`src/rtl/lfu.sv`:
```
// Least-frequently-used residency tracker for four request buttons.
// Each accepted tick bumps a saturating use counter; hot items are cached, cold ones evicted.
module lfu #(
  parameter int CAPACITY      = 3,
  parameter int CW            = 8,
  parameter int INSERT_THRESH = 2
) (
  input  logic clk,
  input  logic rst,
  input  logic timedClock,
  input  logic b1,
  input  logic b2,
  input  logic b3,
  input  logic b4,
  output logic l1,
  output logic l2,
  output logic l3,
  output logic l4
);

  localparam int N = 4;
  typedef logic [CW-1:0] cnt_t;
  localparam cnt_t THRESH = cnt_t'(INSERT_THRESH);

  logic         tc_q;
  logic         tick;
  logic [N-1:0] req;
  logic [N-1:0] res_q, res_d;
  cnt_t         cnt_q [N];
  cnt_t         cnt_d [N];

  logic         sel_valid;
  logic [1:0]   sel;
  cnt_t         sel_next;
  int           res_cnt;
  logic         victim_found;
  logic [1:0]   victim;
  cnt_t         victim_cnt;

  assign tick = timedClock & ~tc_q;
  assign req  = {b4, b3, b2, b1};

  always_comb begin
    // NOTE: every signal gets a default before any branch so no latch is inferred.
    res_d        = res_q;
    cnt_d        = cnt_q;
    sel_valid    = 1'b0;
    sel          = '0;
    res_cnt      = 0;
    victim_found = 1'b0;
    victim       = '0;
    victim_cnt   = '0;

    // Scan downward so the lowest-numbered pressed button wins.
    for (int i = N - 1; i >= 0; i--) begin
      if (req[i]) begin
        sel       = 2'(i);
        sel_valid = 1'b1;
      end
    end

    for (int i = 0; i < N; i++) begin
      if (res_q[i]) res_cnt++;
    end

    // Strict less-than keeps the lowest-numbered item on count ties.
    for (int i = 0; i < N; i++) begin
      if (res_q[i] && (!victim_found || cnt_q[i] < victim_cnt)) begin
        victim       = 2'(i);
        victim_cnt   = cnt_q[i];
        victim_found = 1'b1;
      end
    end

    sel_next = (cnt_q[sel] == '1) ? cnt_q[sel] : cnt_q[sel] + cnt_t'(1);

    if (tick && sel_valid) begin
      cnt_d[sel] = sel_next;
      if (!res_q[sel] && sel_next >= THRESH) begin
        if (res_cnt < CAPACITY) begin
          res_d[sel] = 1'b1;
        end else if (victim_found) begin
          res_d[victim] = 1'b0;
          cnt_d[victim] = '0;
          res_d[sel]    = 1'b1;
        end
      end
    end
  end

  always_ff @(posedge clk or posedge rst) begin
    if (rst) begin
      tc_q  <= 1'b0;
      res_q <= '0;
      // NOTE: the counter bank is only four registers, so it is cleared by reset like any other flop.
      for (int i = 0; i < N; i++) cnt_q[i] <= '0;
    end else begin
      // NOTE: non-blocking assignments so every register samples pre-edge values.
      tc_q  <= timedClock;
      res_q <= res_d;
      cnt_q <= cnt_d;
    end
  end

  assign l1 = res_q[0];
  assign l2 = res_q[1];
  assign l3 = res_q[2];
  assign l4 = res_q[3];

endmodule

```
`config.mk`:
```
export PLATFORM = asap7
export DESIGN_NAME = lfu
export DESIGN_NICKNAME = d
export VERILOG_FILES = /design/src/rtl/lfu.sv
export SDC_FILE = /design/constraint.sdc
export NUM_CORES = 1
export LEC_CHECK = 0
export BUFFER_PORTS_ARGS = -buffer_cell BUFx2_ASAP7_75t_R
export CAP_MARGIN = 20
export CORE_AREA = 1.2 1.2 10.8 11
export CORNER = WC
export CTS_CLUSTER_DIAMETER = 10
export CTS_CLUSTER_SIZE = 10
export DETAILED_ROUTE_END_ITERATION = 10
export DIE_AREA = 0 0 12 12.2
export GPL_ROUTABILITY_DRIVEN = 0
export GPL_TIMING_DRIVEN = 0
export MAX_ROUTING_LAYER = M5
export PLACE_DENSITY = 0.77
export SLEW_MARGIN = 30
export SYNTH_ARGS = -nofsm -noshare
export SYNTH_HDL_FRONTEND = slang
export SYNTH_SLANG_ARGS = --single-unit
```
`constraint.sdc`:
```
# times in ps, capacitances in fF
create_clock -name clk -period 880 [get_ports clk]
set_input_delay 132 -clock clk [delete_from_list [all_inputs] [get_ports clk]]
set_output_delay 132 -clock clk [all_outputs]
set_load 2 [all_outputs]
```
---- Word-level counts from Yosys, hierarchy flattened ----
Index checks and enable logic that the tools add are counted.
operators by class
  reductions and logical operators ........ 18
  $add $sub $neg .......................... 4
  bitwise operators ....................... 10
  $lt $le $gt $ge ......................... 13
  shift operators ......................... 0
  multipliers ............................. 0
  eq/ne operators ......................... 1
  div/mod/pow operators ................... 0
  muxes and demuxes ....................... 42
operators by type and width
  kind                                                                                  number
  32-bit two-way mux                                                                    6
  32-bit by 2-bit adder with 32-bit output (second input constant)                      3
  8-bit two-way mux                                                                     8
  32-bit AND                                                                            1
  32-bit bitwise mux                                                                    1
  8-bit demux with 2-bit select                                                         2
  32-bit by 3-bit less-than comparator with 1-bit output (second input constant)        1
  32-bit inverter                                                                       1
  8-bit less-than comparator                                                            3
  8-bit binary-select mux with 2-bit select                                             1
  1-bit two-way mux                                                                     13
  2-bit two-way mux                                                                     6
  1-bit logical AND                                                                     9
  8-bit by 1-bit adder with 8-bit output (second input constant)                        1
  8-bit equality test (second input constant)                                           1
  8-bit by 2-bit greater-or-equal comparator with 1-bit output (second input constant)  1
  4-bit two-way mux                                                                     2
  4-bit bitwise OR                                                                      2
  3-bit greater-or-equal comparator (second input constant)                             2
  2-bit by 3-bit less-than comparator with 1-bit output (second input constant)         2
  3-bit by 1-bit less-than comparator with 1-bit output (second input constant)         2
  2-bit inverter with 3-bit output                                                      2
  4-bit AND                                                                             1
  1-bit demux with 2-bit select                                                         2
  9 further kinds                                                                       15
word-level totals
  bits in read-only memories .............. 0
  bits in registers ....................... 37
  memories kept ........................... 0
  word-level logic and storage cells ...... 94
  bits of input ports ..................... 7
  latch bits .............................. 0
  bits in writable memories ............... 0
  output and inout bits ................... 4

---- Longest topological paths before layout ----
Gate-level depths: netlist of run 1.
  depth in word-level cells ............... 23
  depth in mapped cells ................... 20

---- Worst setup path before layout of run 1 ----
No wires, ideal clock.
  kind .................................... reg2reg
  start ................................... register cnt_q[17] in the netlist's numbering
  end ..................................... register cnt_q[10] in the netlist's numbering
  cell stages (with the launch flop) ...... 18
  setup time .............................. 10.9 ps
  clock period less this slack ............ 968.3 ps
  arrival time ............................ 957.3 ps
  setup slack ............................. -88.3 ps
  path through ............................ DFFASRHQNx1 -> INVx2 -> AO211x2 -> AO221x1 -> AND4x2 -> AOI211x1 -> OA21x2 -> AOI22x1 -> OA222x2 -> AOI211x1 -> OA21x2 -> OA211x2 -> OR5x1 -> OR4x1 -> OA211x2 -> OA21x2 -> AO32x1 -> BUFx3
on the way
  cells in the longest elaborated chain, start to end .. 22
  elaborated cells on any way between the ends .. 39
  those cells by class .................... 1 x add/sub; 6 x order compare; 1 x eq/ne; 18 x mux; 3 x bitwise; 10 x reduce/logical
ends and longest elaborated chain
  item                                                           line  source
  from (decl)                                                    29    cnt_t cnt_q [N];
  from (signal assigned)                                         101   cnt_q <= cnt_d;
  8-bit less-than comparator                                     68    if (res_q[i] && (!victim_found || cnt_q[i] < victim_cnt)) begin
  1-bit logical OR                                               68
  1-bit logical AND                                              68
  8-bit two-way mux or 1-bit two-way mux (tied branches)         68
  8-bit less-than comparator or 1-bit zero test (tied branches)  68
  1-bit logical OR                                               68
  1-bit logical AND                                              68
  8-bit two-way mux or 1-bit two-way mux (tied branches)         68
  [6 not listed]                                                 n/a
  1-bit logical AND (implied by the code)                        84    cnt_d[victim] = '0;
  8-bit two-way mux (implied by the code)                        84
  8-bit demux with 2-bit select                                  84
  32-bit inverter (no line)                                      n/a
  32-bit AND (no line)                                           n/a
  32-bit two-way mux                                             82    end else if (victim_found) begin
  32-bit two-way mux                                             80    if (res_cnt < CAPACITY) begin
  32-bit two-way mux (*)                                         79    if (!res_q[sel] && sel_next >= THRESH) begin
Every way passes the cells marked *; elsewhere a longest branch is shown, timed or not. The select of a mux whose other input is x is not followed.
A chain may end at the register's enable or synchronous reset.

---- Final worst setup path of run 1 ----
  start ................................... register cnt_q[17] in the netlist's numbering
  end ..................................... register cnt_q[1] in the netlist's numbering
The elaborated chain is that of the path after synthesis.

==> results_dict.tcl, run 1 <==
set metrics [dict create \
    cts_tree "done" \
    gr-total-overflow 0 \
    maxCapViolCount 0 \
    p_int_uw 255 \
    dpl.cell_count 521 \
    final_cell_mix "BUFx2, DFFASRHQNx1, TIEHIx1, INVx1, NOR2x1" \
    synth_cells 404 \
    fin_ws_ps -105 \
    grt_max_degree 20 \
    synth-seq-area-share 0.278 \
    port_buffers 10 \
    status "finished with violations" \
    critPathSlowestCell "DFFASRHQNx1" \
    regArea_um2 14.0 \
    worst_ep_required_time_ps 930 \
    rsz0062_at_grt "yes" \
    route.m3.wl_um 653 \
    via_per_inst 7.91 \
    start_util 0.559 \
    final_common_cell "BUFx2" \
    clk_latency_ps 83 \
    p_leak_uw 0.573 \
    n_antenna_cell 0 \
    dp_hpwl_um 936 \
    combPwrFrac 0.766 \
    finalHoldViolations 0 \
    synth_top_area_share 0.278 \
    report.final.slew_viol_count 0 \
    skew_ps 8.18 \
    grt_pass1_wl_um 1920 \
    clkTransAtPathRegs_ps 58 \
    die_y_um 12.2 \
    m3_usage 0.222 \
    num_vias 4343 \
    crit_chain "INVx2 -> AO211x2 -> AO221x1 -> AND4x2 -> AO211x2 -> AO32x1 -> XNOR2x2 -> OR3x1 -> AO211x2 -> AO21x1 -> BUFx6f -> BUFx6f -> AO221x1 -> AO221x1 -> OA22x2 -> OA211x2 -> AO21x2 -> OAI22x1" \
    synth_area_leaders "DFFASRHQNx1, NOR2x1, AO21x1, AO22x1, AND3x1" \
    synth_cell_types 39 \
    fmaxAchievable_mhz 1020 \
    power_switching_uw 204 \
    m2_usage 0.229 \
    wl_m4_um 161 \
    ir_drop_mv 2.89 \
    post-route-drc-count 0 \
    cts-root-buf "BUFx2" \
    wire_per_inst_um 2.28 \
    final_cells 549 \
    dr.pass1.iters 4 \
    pre_cts_ws_ps -181 \
    grt_pass1_vias 3692 \
    grt_usage 0.132 \
    hold_class "primary input to register" \
    tightest_slew_ps 135 \
    power_frac_clock 0.049 \
    power_density_nw_per_um2 7900 \
    pwr-share-seq 0.185 \
    ys_ff_latch 37 \
    syn_to_final_growth_pct 15.3 \
    r2r_setup_slack_ps -105 \
    antenna_left 0 \
    path_class "register to register" \
    fillers 449 \
    cp-end-kind "register" \
    rows 35 \
    io_pins 11 \
    clock_path_buffers 2 \
    maxSlewHeadroom 0.579 \
    use_m4 0.0160 \
    syn_avg_cell_area_um2 0.125 \
    cts_made_buffers 5 \
    yosysWarnings 1 \
    setup_viol 36 \
    finalCriticalPeriod_ps 985 \
    critPathLaunchType "register" \
    wl_m2_um 411 \
    crit_arrival_ps 1035 \
    core-area_um2 90.3 \
    slowest_delay_ps 113 \
    die_x_um 12 \
    htreeDepth 2 \
    swShare 0.444 \
    synth_area_um2 50.5 \
    busiest_layer "M2" \
    final_util 0.645 \
    min_period_over_period 1.12 \
    fin_nets 485 \
    drive_above_1_share 0.386 \
    clock-sinks 37 \
    wl_um 1250 \
    dieArea_um2 146 \
    crit_fanout 7 \
    synth_area_leader_cell "DFFASRHQNx1" \
    multiInputGateArea_um2 32.1 \
    violations "negative setup slack" \
    drt-initial-drc-count 115 \
]
-- worst max-delay path, delay by kind of cell (launching register included) --
| kind | cells | cell delay (ps) |
|---|---|---|
| simple gates | 2 | 117 |
| compound gates | 12 | 567 |
| xor+xnor | 1 | 60 |
| flops | 1 | 113 |
| buf+inv | 3 | 88 |
-- power groups by stage --
stage	Sequential, uW	Clock [uW]	Combinational, uW
global route	86.2	23.4	366
finish	85.2	22.5	352
global placement	87.6	0	301
detailed placement	87.8	0	304
CTS	85.3	22.4	337
floorplan	82.0	0	270
-- metal layers --
metal,share of wire,vias up
M7,0,-
M4,0.13,29
M2,0.33,2372
M1,-,1581
M3,0.52,361
M6,0,0
M5,0.021,0
-- timing repair --
action | 4_1_cts | 5_1_grt
endpoints found under the setup margin | 36 | 36
hold endpoints to repair | 0 | 0
setup buffers | 23 | 10
gates resized for setup | 26 | 4
hold buffers | 0 | 0
pin swaps | 36 | 24
cloned | 1 | 0
-- synth_stat cells (all sizes together) --
library cell / count
OAI21: 4
MAJ: 5
XNOR2: 4
INV: 39
NAND3: 1
AND3: 28
OR4: 5
AO21: 29
OA222: 1
AO22: 19
OR3: 12
BUF: 37
NOR2: 36
AOI22: 4
OR5: 1
NAND2: 17
AO221: 14
OA21: 18
TIEHI: 1
XOR2: 1
NOR3: 1
AO32: 15
DFFASRHQN: 37
OAI22: 7
OA22: 3
AND4: 3
OR2: 15
AO211: 5
AOI211: 6
AND2: 12
AOI21: 6
OA211: 18
-- path summary, 6_finish.rpt --
| path | end | cells past startpoint | start |
|---|---|---|---|
| min reg2reg | cnt_q[1] | 1 | cnt_q[1] |
| min in group asynchronous | cnt_q[26] | 2 | rst |
| min | tc_q | 1 | timedClock |
| max | cnt_q[1] | 18 | cnt_q[17] |
| max in group asynchronous | res_q[1] | 3 | rst |
| max reg2reg | cnt_q[1] | 18 | cnt_q[17] |
-- metrics by stage --
stage          hold slack, ps  total power (uW)  area [um2]  setup TNS, ps
3_5_place_dp              102               392        55.2          -5561
3_3_place_gp              101               389        54.9          -5365
5_1_grt                  41.6               475        58.2          -3586
6_report                 46.6               460        58.2          -3108
4_1_cts                  47.1               445        57.4          -2740
2_1_floorplan            88.0               352        52.2          -2001
-- cell families (layout without fill, tap and decap cells) --
family / Yosys count / in the layout / synth area share
and+or+nand+nor: 131 / 131 / 0.234
AOI/OAI and AO/OA: 149 / 149 / 0.363
xor gates and xnor gates: 5 / 5 / 0.0162
DFF: 37 / 37 / 0.278
buffers and inverters: 76 / 115 / 0.0947
other: 1 / 37 / 0.000866
adders and majority gates: 5 / 5 / 0.0130
-- layout make-up --
type | count | share of cell area
Clock inverter | 2 | 0.00275
Tap cell | 70 | 0.0351
Inverter | 39 | 0.0313
Multi-Input combinational cell | 290 | 0.552
Sequential cell | 37 | 0.241
Timing Repair Buffer | 45 | 0.0648
Tie cell | 37 | 0.0278
Buffer | 23 | 0.0361
Clock buffer | 6 | 0.00926
-- sequential cells by signal, summed over array words and instances, names as in the netlist --
| register | flops |
|---|---|
| cnt_q | 32 |
| res_q | 4 |
| tc_q | 1 |
(Power assumes the default switching activity.)
==> run 2: changes to the inputs <==
CELL_PAD_IN_SITES_DETAIL_PLACEMENT = 0   (was unset)
CELL_PAD_IN_SITES_GLOBAL_PLACEMENT = 1   (was unset)
CORE_AREA = 1.2 1.2 11.8 12   (was 1.2 1.2 10.8 11)
DIE_AREA = 0 0 13 13.2   (was 0 0 12 12.2)
PLACE_DENSITY = unset   (was 0.77)
PLACE_DENSITY_LB_ADDON = 0.1   (was unset)
==> run 2 against run 1 <==
- the run still ends with negative setup slack unresolved
- largest cell class unchanged
- clock skew down 0.15 ps
- maximum frequency up 1.1%
- wire length up 7.0%
- non-clock buffer count up 6
- final cell count up 2.6%
- first-iteration DRC count up 79%
- sequential power down 0.6%
- worst hold slack worse by 0.85 ps
- register-to-register slack better by 11 ps
- sequential share of layout area down 0.32 points
==> results_dict.tcl, run 2 (synthesis gave the netlist of run 1 again) <==
set metrics [dict create \
    status "finished with violations" \
    violations "negative setup slack" \
    syn_to_final_growth_pct 16.8 \
    tns_ps -2973 \
    biggestRegsByFlops "cnt_q (32), res_q (4), tc_q (1)" \
    largest_reg_flops 32 \
    grt_max_degree 21 \
    r2r_start "res_q[0]" \
    rows 39 \
    grt_pass1_vias 3725 \
    busiest_layer "M2" \
    grt_pass1_wl_um 2040 \
    cts_made_buffers 5 \
    setup_viol 36 \
    die_y_um 13.2 \
    core-area_um2 111 \
    rr_worst_depth 19 \
    power_switching_uw 207 \
    wl_um 1340 \
    cts-root-buf "BUFx2" \
    multiInputGateArea_um2 32.2 \
    cts_tree "done" \
    crit_chain "BUFx6f -> NOR2x2 -> AO21x1 -> NOR2x1 -> AND4x2 -> AO211x2 -> AO32x1 -> XNOR2x2 -> OR3x1 -> AO211x2 -> AO21x1 -> BUFx6f -> BUFx6f -> AO221x1 -> AO221x1 -> OA22x2 -> OA211x2 -> AO21x2 -> OAI22x1" \
    min_period_over_period 1.11 \
    swShare 0.442 \
    r2r_setup_slack_ps -94 \
    post-route-drc-count 0 \
    fin_ws_ps -93.7 \
    power_frac_clock 0.048 \
    holdPathStages 1 \
    path_class "register to register" \
    r2r_end "cnt_q[1]" \
    crit_fanout 7 \
    final_cell_mix "BUFx2, DFFASRHQNx1, TIEHIx1, INVx1, NOR2x1" \
    hold_ws_ps 45.8 \
    port_buffers 10 \
    final_common_cell "BUFx2" \
    clock-sinks 37 \
    clock_path_buffers 2 \
    use_m4 0.0113 \
    drive_above_1_share 0.390 \
    num_vias 4323 \
    report.final.slew_viol_count 0 \
    via_per_inst 7.68 \
    rsz0062_at_grt "yes" \
    p_leak_uw 0.584 \
    clkTransAtPathRegs_ps 57 \
    antenna_left 0 \
    die_x_um 13 \
    tightest_slew_ps 141 \
    drt-initial-drc-count 206 \
    dieArea_um2 172 \
    worst_ep_required_time_ps 929 \
    cpMostUsedCell "BUFx6f" \
    clk_latency_ps 83 \
    critPathLaunchType "register" \
    n_antenna_cell 0 \
    finalCriticalPeriod_ps 974 \
    m3_usage 0.203 \
    top_register "cnt_q" \
    p_int_uw 260 \
    combPwrFrac 0.771 \
    critPathSlowestCell "DFFASRHQNx1" \
    gr-total-overflow 0 \
    holdPathEnd "tc_q" \
    final_util 0.532 \
    finalHoldViolations 0 \
    m2_usage 0.226 \
    maxCapViolCount 0 \
    hold_start "timedClock" \
    regArea_um2 14.0 \
    crit_arrival_ps 1023 \
    dr.pass1.iters 3 \
    maxSlewHeadroom 0.558 \
    pwr-share-seq 0.181 \
    grt_usage 0.123 \
    fillers 644 \
    fmaxAchievable_mhz 1030 \
    cp-end-kind "register" \
    start_util 0.455 \
    power_density_nw_per_um2 7930 \
    htreeDepth 2 \
    wire_per_inst_um 2.38 \
    dp_hpwl_um 1010 \
    hold_class "primary input to register" \
    ir_drop_mv 3.29 \
    slowest_delay_ps 97 \
    skew_ps 8.04 \
    fin_nets 491 \
    io_pins 11 \
]
[run 2: changes by cell type in the layout (fill, tap and decap cells not counted), sizes merged]
| cell | change |
|---|---|
| BUF | +6 |
[run 2: power groups by stage]
stage | sequential [uW] | combinational, uW | clock [uW]
floorplan | 82.0 | 270 | 0
global placement | 88.0 | 306 | 0
detailed placement | 87.9 | 307 | 0
CTS | 84.4 | 347 | 23.2
global route | 86.1 | 374 | 24.2
finish | 84.7 | 360 | 22.5
[run 2: what timing repair did]
| item | CTS | global route |
|---|---|---|
| gates resized for setup | 18 | 15 |
| pin swaps | 34 | 33 |
| hold endpoints to repair | 0 | 0 |
| setup buffers | 33 | 7 |
| setup endpoints to repair | 36 | 36 |
| hold buffers | 0 | 0 |
[run 2: metrics by stage]
stage                     power [uW]  cell area [um2]  worst slack (ps)  instances
after CTS                        455             58.4             -83.5        558
after global placement           394             55.2              -190        528
final                            468             59.0             -93.7        563
after global routing             485             59.0              -114        563
after detailed placement         395             55.4              -183        529
after floorplan                  352             52.2             -79.6        440
[run 2: layout make-up]
cell class | instances | share of cell area
Buffer | 23 | 0.0358
Sequential cell | 37 | 0.238
Inverter | 39 | 0.0309
Clock buffer | 6 | 0.00914
Tie cell | 37 | 0.0274
Multi-Input combinational cell | 290 | 0.545
Tap cell | 78 | 0.0385
Timing Repair Buffer | 51 | 0.0726
Clock inverter | 2 | 0.00272
[run 2: routing by layer]
metal / wire length (um) / vias to the layer above
M5: 15 / 0
M1: - / 1593
M2: 515 / 2463
M7: 0 / -
M4: 106 / 12
M6: 0 / 0
M3: 704 / 255
[run 2: how the worst max path moves through the flow]
stage / start / endpoint
floorplan: cnt_q[17] / cnt_q[10]
global placement: cnt_q[17] / cnt_q[10]
detailed placement: cnt_q[16] / cnt_q[15]
CTS: cnt_q[17] / cnt_q[2]
global route: res_q[0] / cnt_q[1]
finish: res_q[0] / cnt_q[1]
[run 2: worst max-delay path, delay by kind of cell, from the launching register on]
kind | cells | cell delay [ps]
flip-flops | 1 | 97
AO/OA/AOI/OAI | 11 | 525
AND/OR/NAND/NOR | 4 | 151
XOR/XNOR | 1 | 60
buffers and inverters | 3 | 100
==> run 3: changes to the inputs <==
GPL_ROUTABILITY_DRIVEN = unset   (was 0)
TNS_END_PERCENT = 1   (was unset)
==> run 3 against run 2 <==
- core utilization about the same
- wire length shrank 0.45%
- first-iteration DRC count shrank 40%
- the run still ends with negative setup slack unresolved
- setup slack better by 3.1 ps
- combinational power barely moved
- largest cell class unchanged
- clock power hardly changed
- worst hold slack better by 0.44 ps
- die area unchanged
- sequential share of layout area about the same
- flip-flop and latch count unchanged
- critical path depth grew 1
- total power is 0.48% higher
==> results_dict.tcl, run 3 (synthesis gave the netlist of run 1 again) <==
set metrics [dict create \
    crit_chain "BUFx6f -> NOR2x2 -> AO21x1 -> NOR2x1 -> AND4x2 -> AOI211x1 -> BUFx3 -> AND3x1 -> OR4x1 -> AO221x1 -> AOI211x1 -> BUFx3 -> OA211x2 -> AOI21x1 -> BUFx3 -> OA22x2 -> AO22x1 -> OA211x2 -> AO21x2 -> OAI22x1" \
    cpMostUsedCell "BUFx3" \
    tns_ps -2956 \
    finalHoldViolations 0 \
    wl_um 1340 \
    grt_pass1_wl_um 2040 \
    num_vias 4262 \
    drive_above_1_share 0.368 \
    die_x_um 13 \
    grt_max_degree 21 \
    critPathLaunchType "register" \
    fillers 622 \
    top_register "cnt_q" \
    finalPower_uw 470 \
    finalCriticalPeriod_ps 971 \
    biggestRegsByFlops "cnt_q (32), res_q (4), tc_q (1)" \
    worst_ep_required_time_ps 929 \
    tightest_slew_ps 142 \
    clk_latency_ps 82 \
    gr-total-overflow 0 \
    crit_arrival_ps 1020 \
    maxCapViolCount 0 \
    core-area_um2 111 \
    wl_m2_um 511 \
    final_util 0.532 \
    io_pins 11 \
    fin_nets 493 \
    path_class "register to register" \
    report.final.slew_viol_count 0 \
    clkTransAtPathRegs_ps 58 \
    hold_class "primary input to register" \
    setup_viol 36 \
    antenna_left 0 \
    crit_fanout 7 \
    slowest_delay_ps 98 \
    dieArea_um2 172 \
    post-route-drc-count 0 \
    n_antenna_cell 0 \
    pre_cts_ws_ps -205 \
    wire_per_inst_um 2.36 \
    fmaxAchievable_mhz 1030 \
    clock-sinks 37 \
    power_density_nw_per_um2 7970 \
    rsz0062_at_grt "yes" \
    cts_tree "done" \
    syn_to_final_growth_pct 16.7 \
    p_leak_uw 0.578 \
    final_cell_mix "BUFx2, DFFASRHQNx1, TIEHIx1, INVx1, NOR2x1" \
    via_per_inst 7.54 \
    skew_ps 8.65 \
    violations "negative setup slack" \
    port_buffers 10 \
    wl_m4_um 99 \
    clock_path_buffers 2 \
    route.m3.wl_um 710 \
    dr.pass1.iters 4 \
    holdBufCountCts 0 \
    dp_hpwl_um 1010 \
    grt_pass1_vias 3809 \
    min_period_over_period 1.10 \
    drt-initial-drc-count 123 \
    place_congestion 0.692 \
    grt_usage 0.123 \
    start_util 0.455 \
    critPathSlowestCell "DFFASRHQNx1" \
    rows 39 \
    largest_reg_flops 32 \
    htreeDepth 2 \
    ir_drop_mv 3.56 \
    cp-end-kind "register" \
    cts-root-buf "BUFx2" \
    maxSlewHeadroom 0.555 \
    fin_ws_ps -90.7 \
    status "finished with violations" \
    final_common_cell "BUFx2" \
    die_y_um 13.2 \
    hold_ws_ps 46.2 \
    cts_made_buffers 5 \
]
run 3: cell types whose count changed in the layout (fill, tap and decap cells not counted), sizes merged:
cell,delta
BUF,+2
run 3: power breakdown:
part | internal (uW) | switching, uW
logic | 191 | 171
registers | 63.0 | 22.1
clock network | 8.44 | 14.1
total | 262 | 207
run 3: final timing paths:
kind | slack [ps] | cells after the start | endpoint | startpoint
max reg2reg | -91 | 20 | cnt_q[1] | res_q[0]
max | -91 | 20 | cnt_q[1] | res_q[0]
min reg2reg | 102 | 1 | cnt_q[1] | cnt_q[1]
min | 46 | 1 | tc_q | timedClock
min in group asynchronous | 58 | 2 | cnt_q[25] | rst
max in group asynchronous | 715 | 3 | cnt_q[30] | rst
run 3: per-stage QoR:
stage / cells / area (um2)
2_1_floorplan: 440 / 52.1
3_3_place_gp: 528 / 55.1
3_5_place_dp: 529 / 55.4
4_1_cts: 564 / 58.8
5_1_grt: 565 / 59.0
6_report: 565 / 59.0
run 3: final cells by class:
cell class | instances | area [um2] | area share
well taps | 78 | 2.27 | 0.0386
flip-flops and latches | 37 | 14.0 | 0.238
tie cells | 37 | 1.62 | 0.0274
multi-input cells | 290 | 32.0 | 0.543
repair buffers | 50 | 4.16 | 0.0705
clock buffers | 6 | 0.539 | 0.00915
plain buffers | 26 | 2.36 | 0.0401
clock inverters | 2 | 0.160 | 0.00272
inverters | 39 | 1.82 | 0.0309
run 3: timing repair:
| action | 4_1_cts | 5_1_grt |
|---|---|---|
| resized for setup | 17 | 3 |
| setup buffers | 38 | 1 |
| pin swaps | 39 | 8 |
| endpoints found under the setup margin | 36 | 36 |
run 3: worst max-delay path, delay by kind of cell, from the launching register on:
family | cells | cell delay, ps
buffers and inverters | 4 | 170
AOI/OAI and AO/OA | 11 | 483
DFF | 1 | 98
and+or+nand+nor | 5 | 182
run 3: routing by layer:
layer	vias to the layer above	share of wire	global-route usage
M1	1597	-	-
M2	2424	0.38	0.219
M3	231	0.53	0.206
M4	10	0.074	0.0136
M5	0	0.010	0.0154
M6	0	0	-
M7	-	0	-
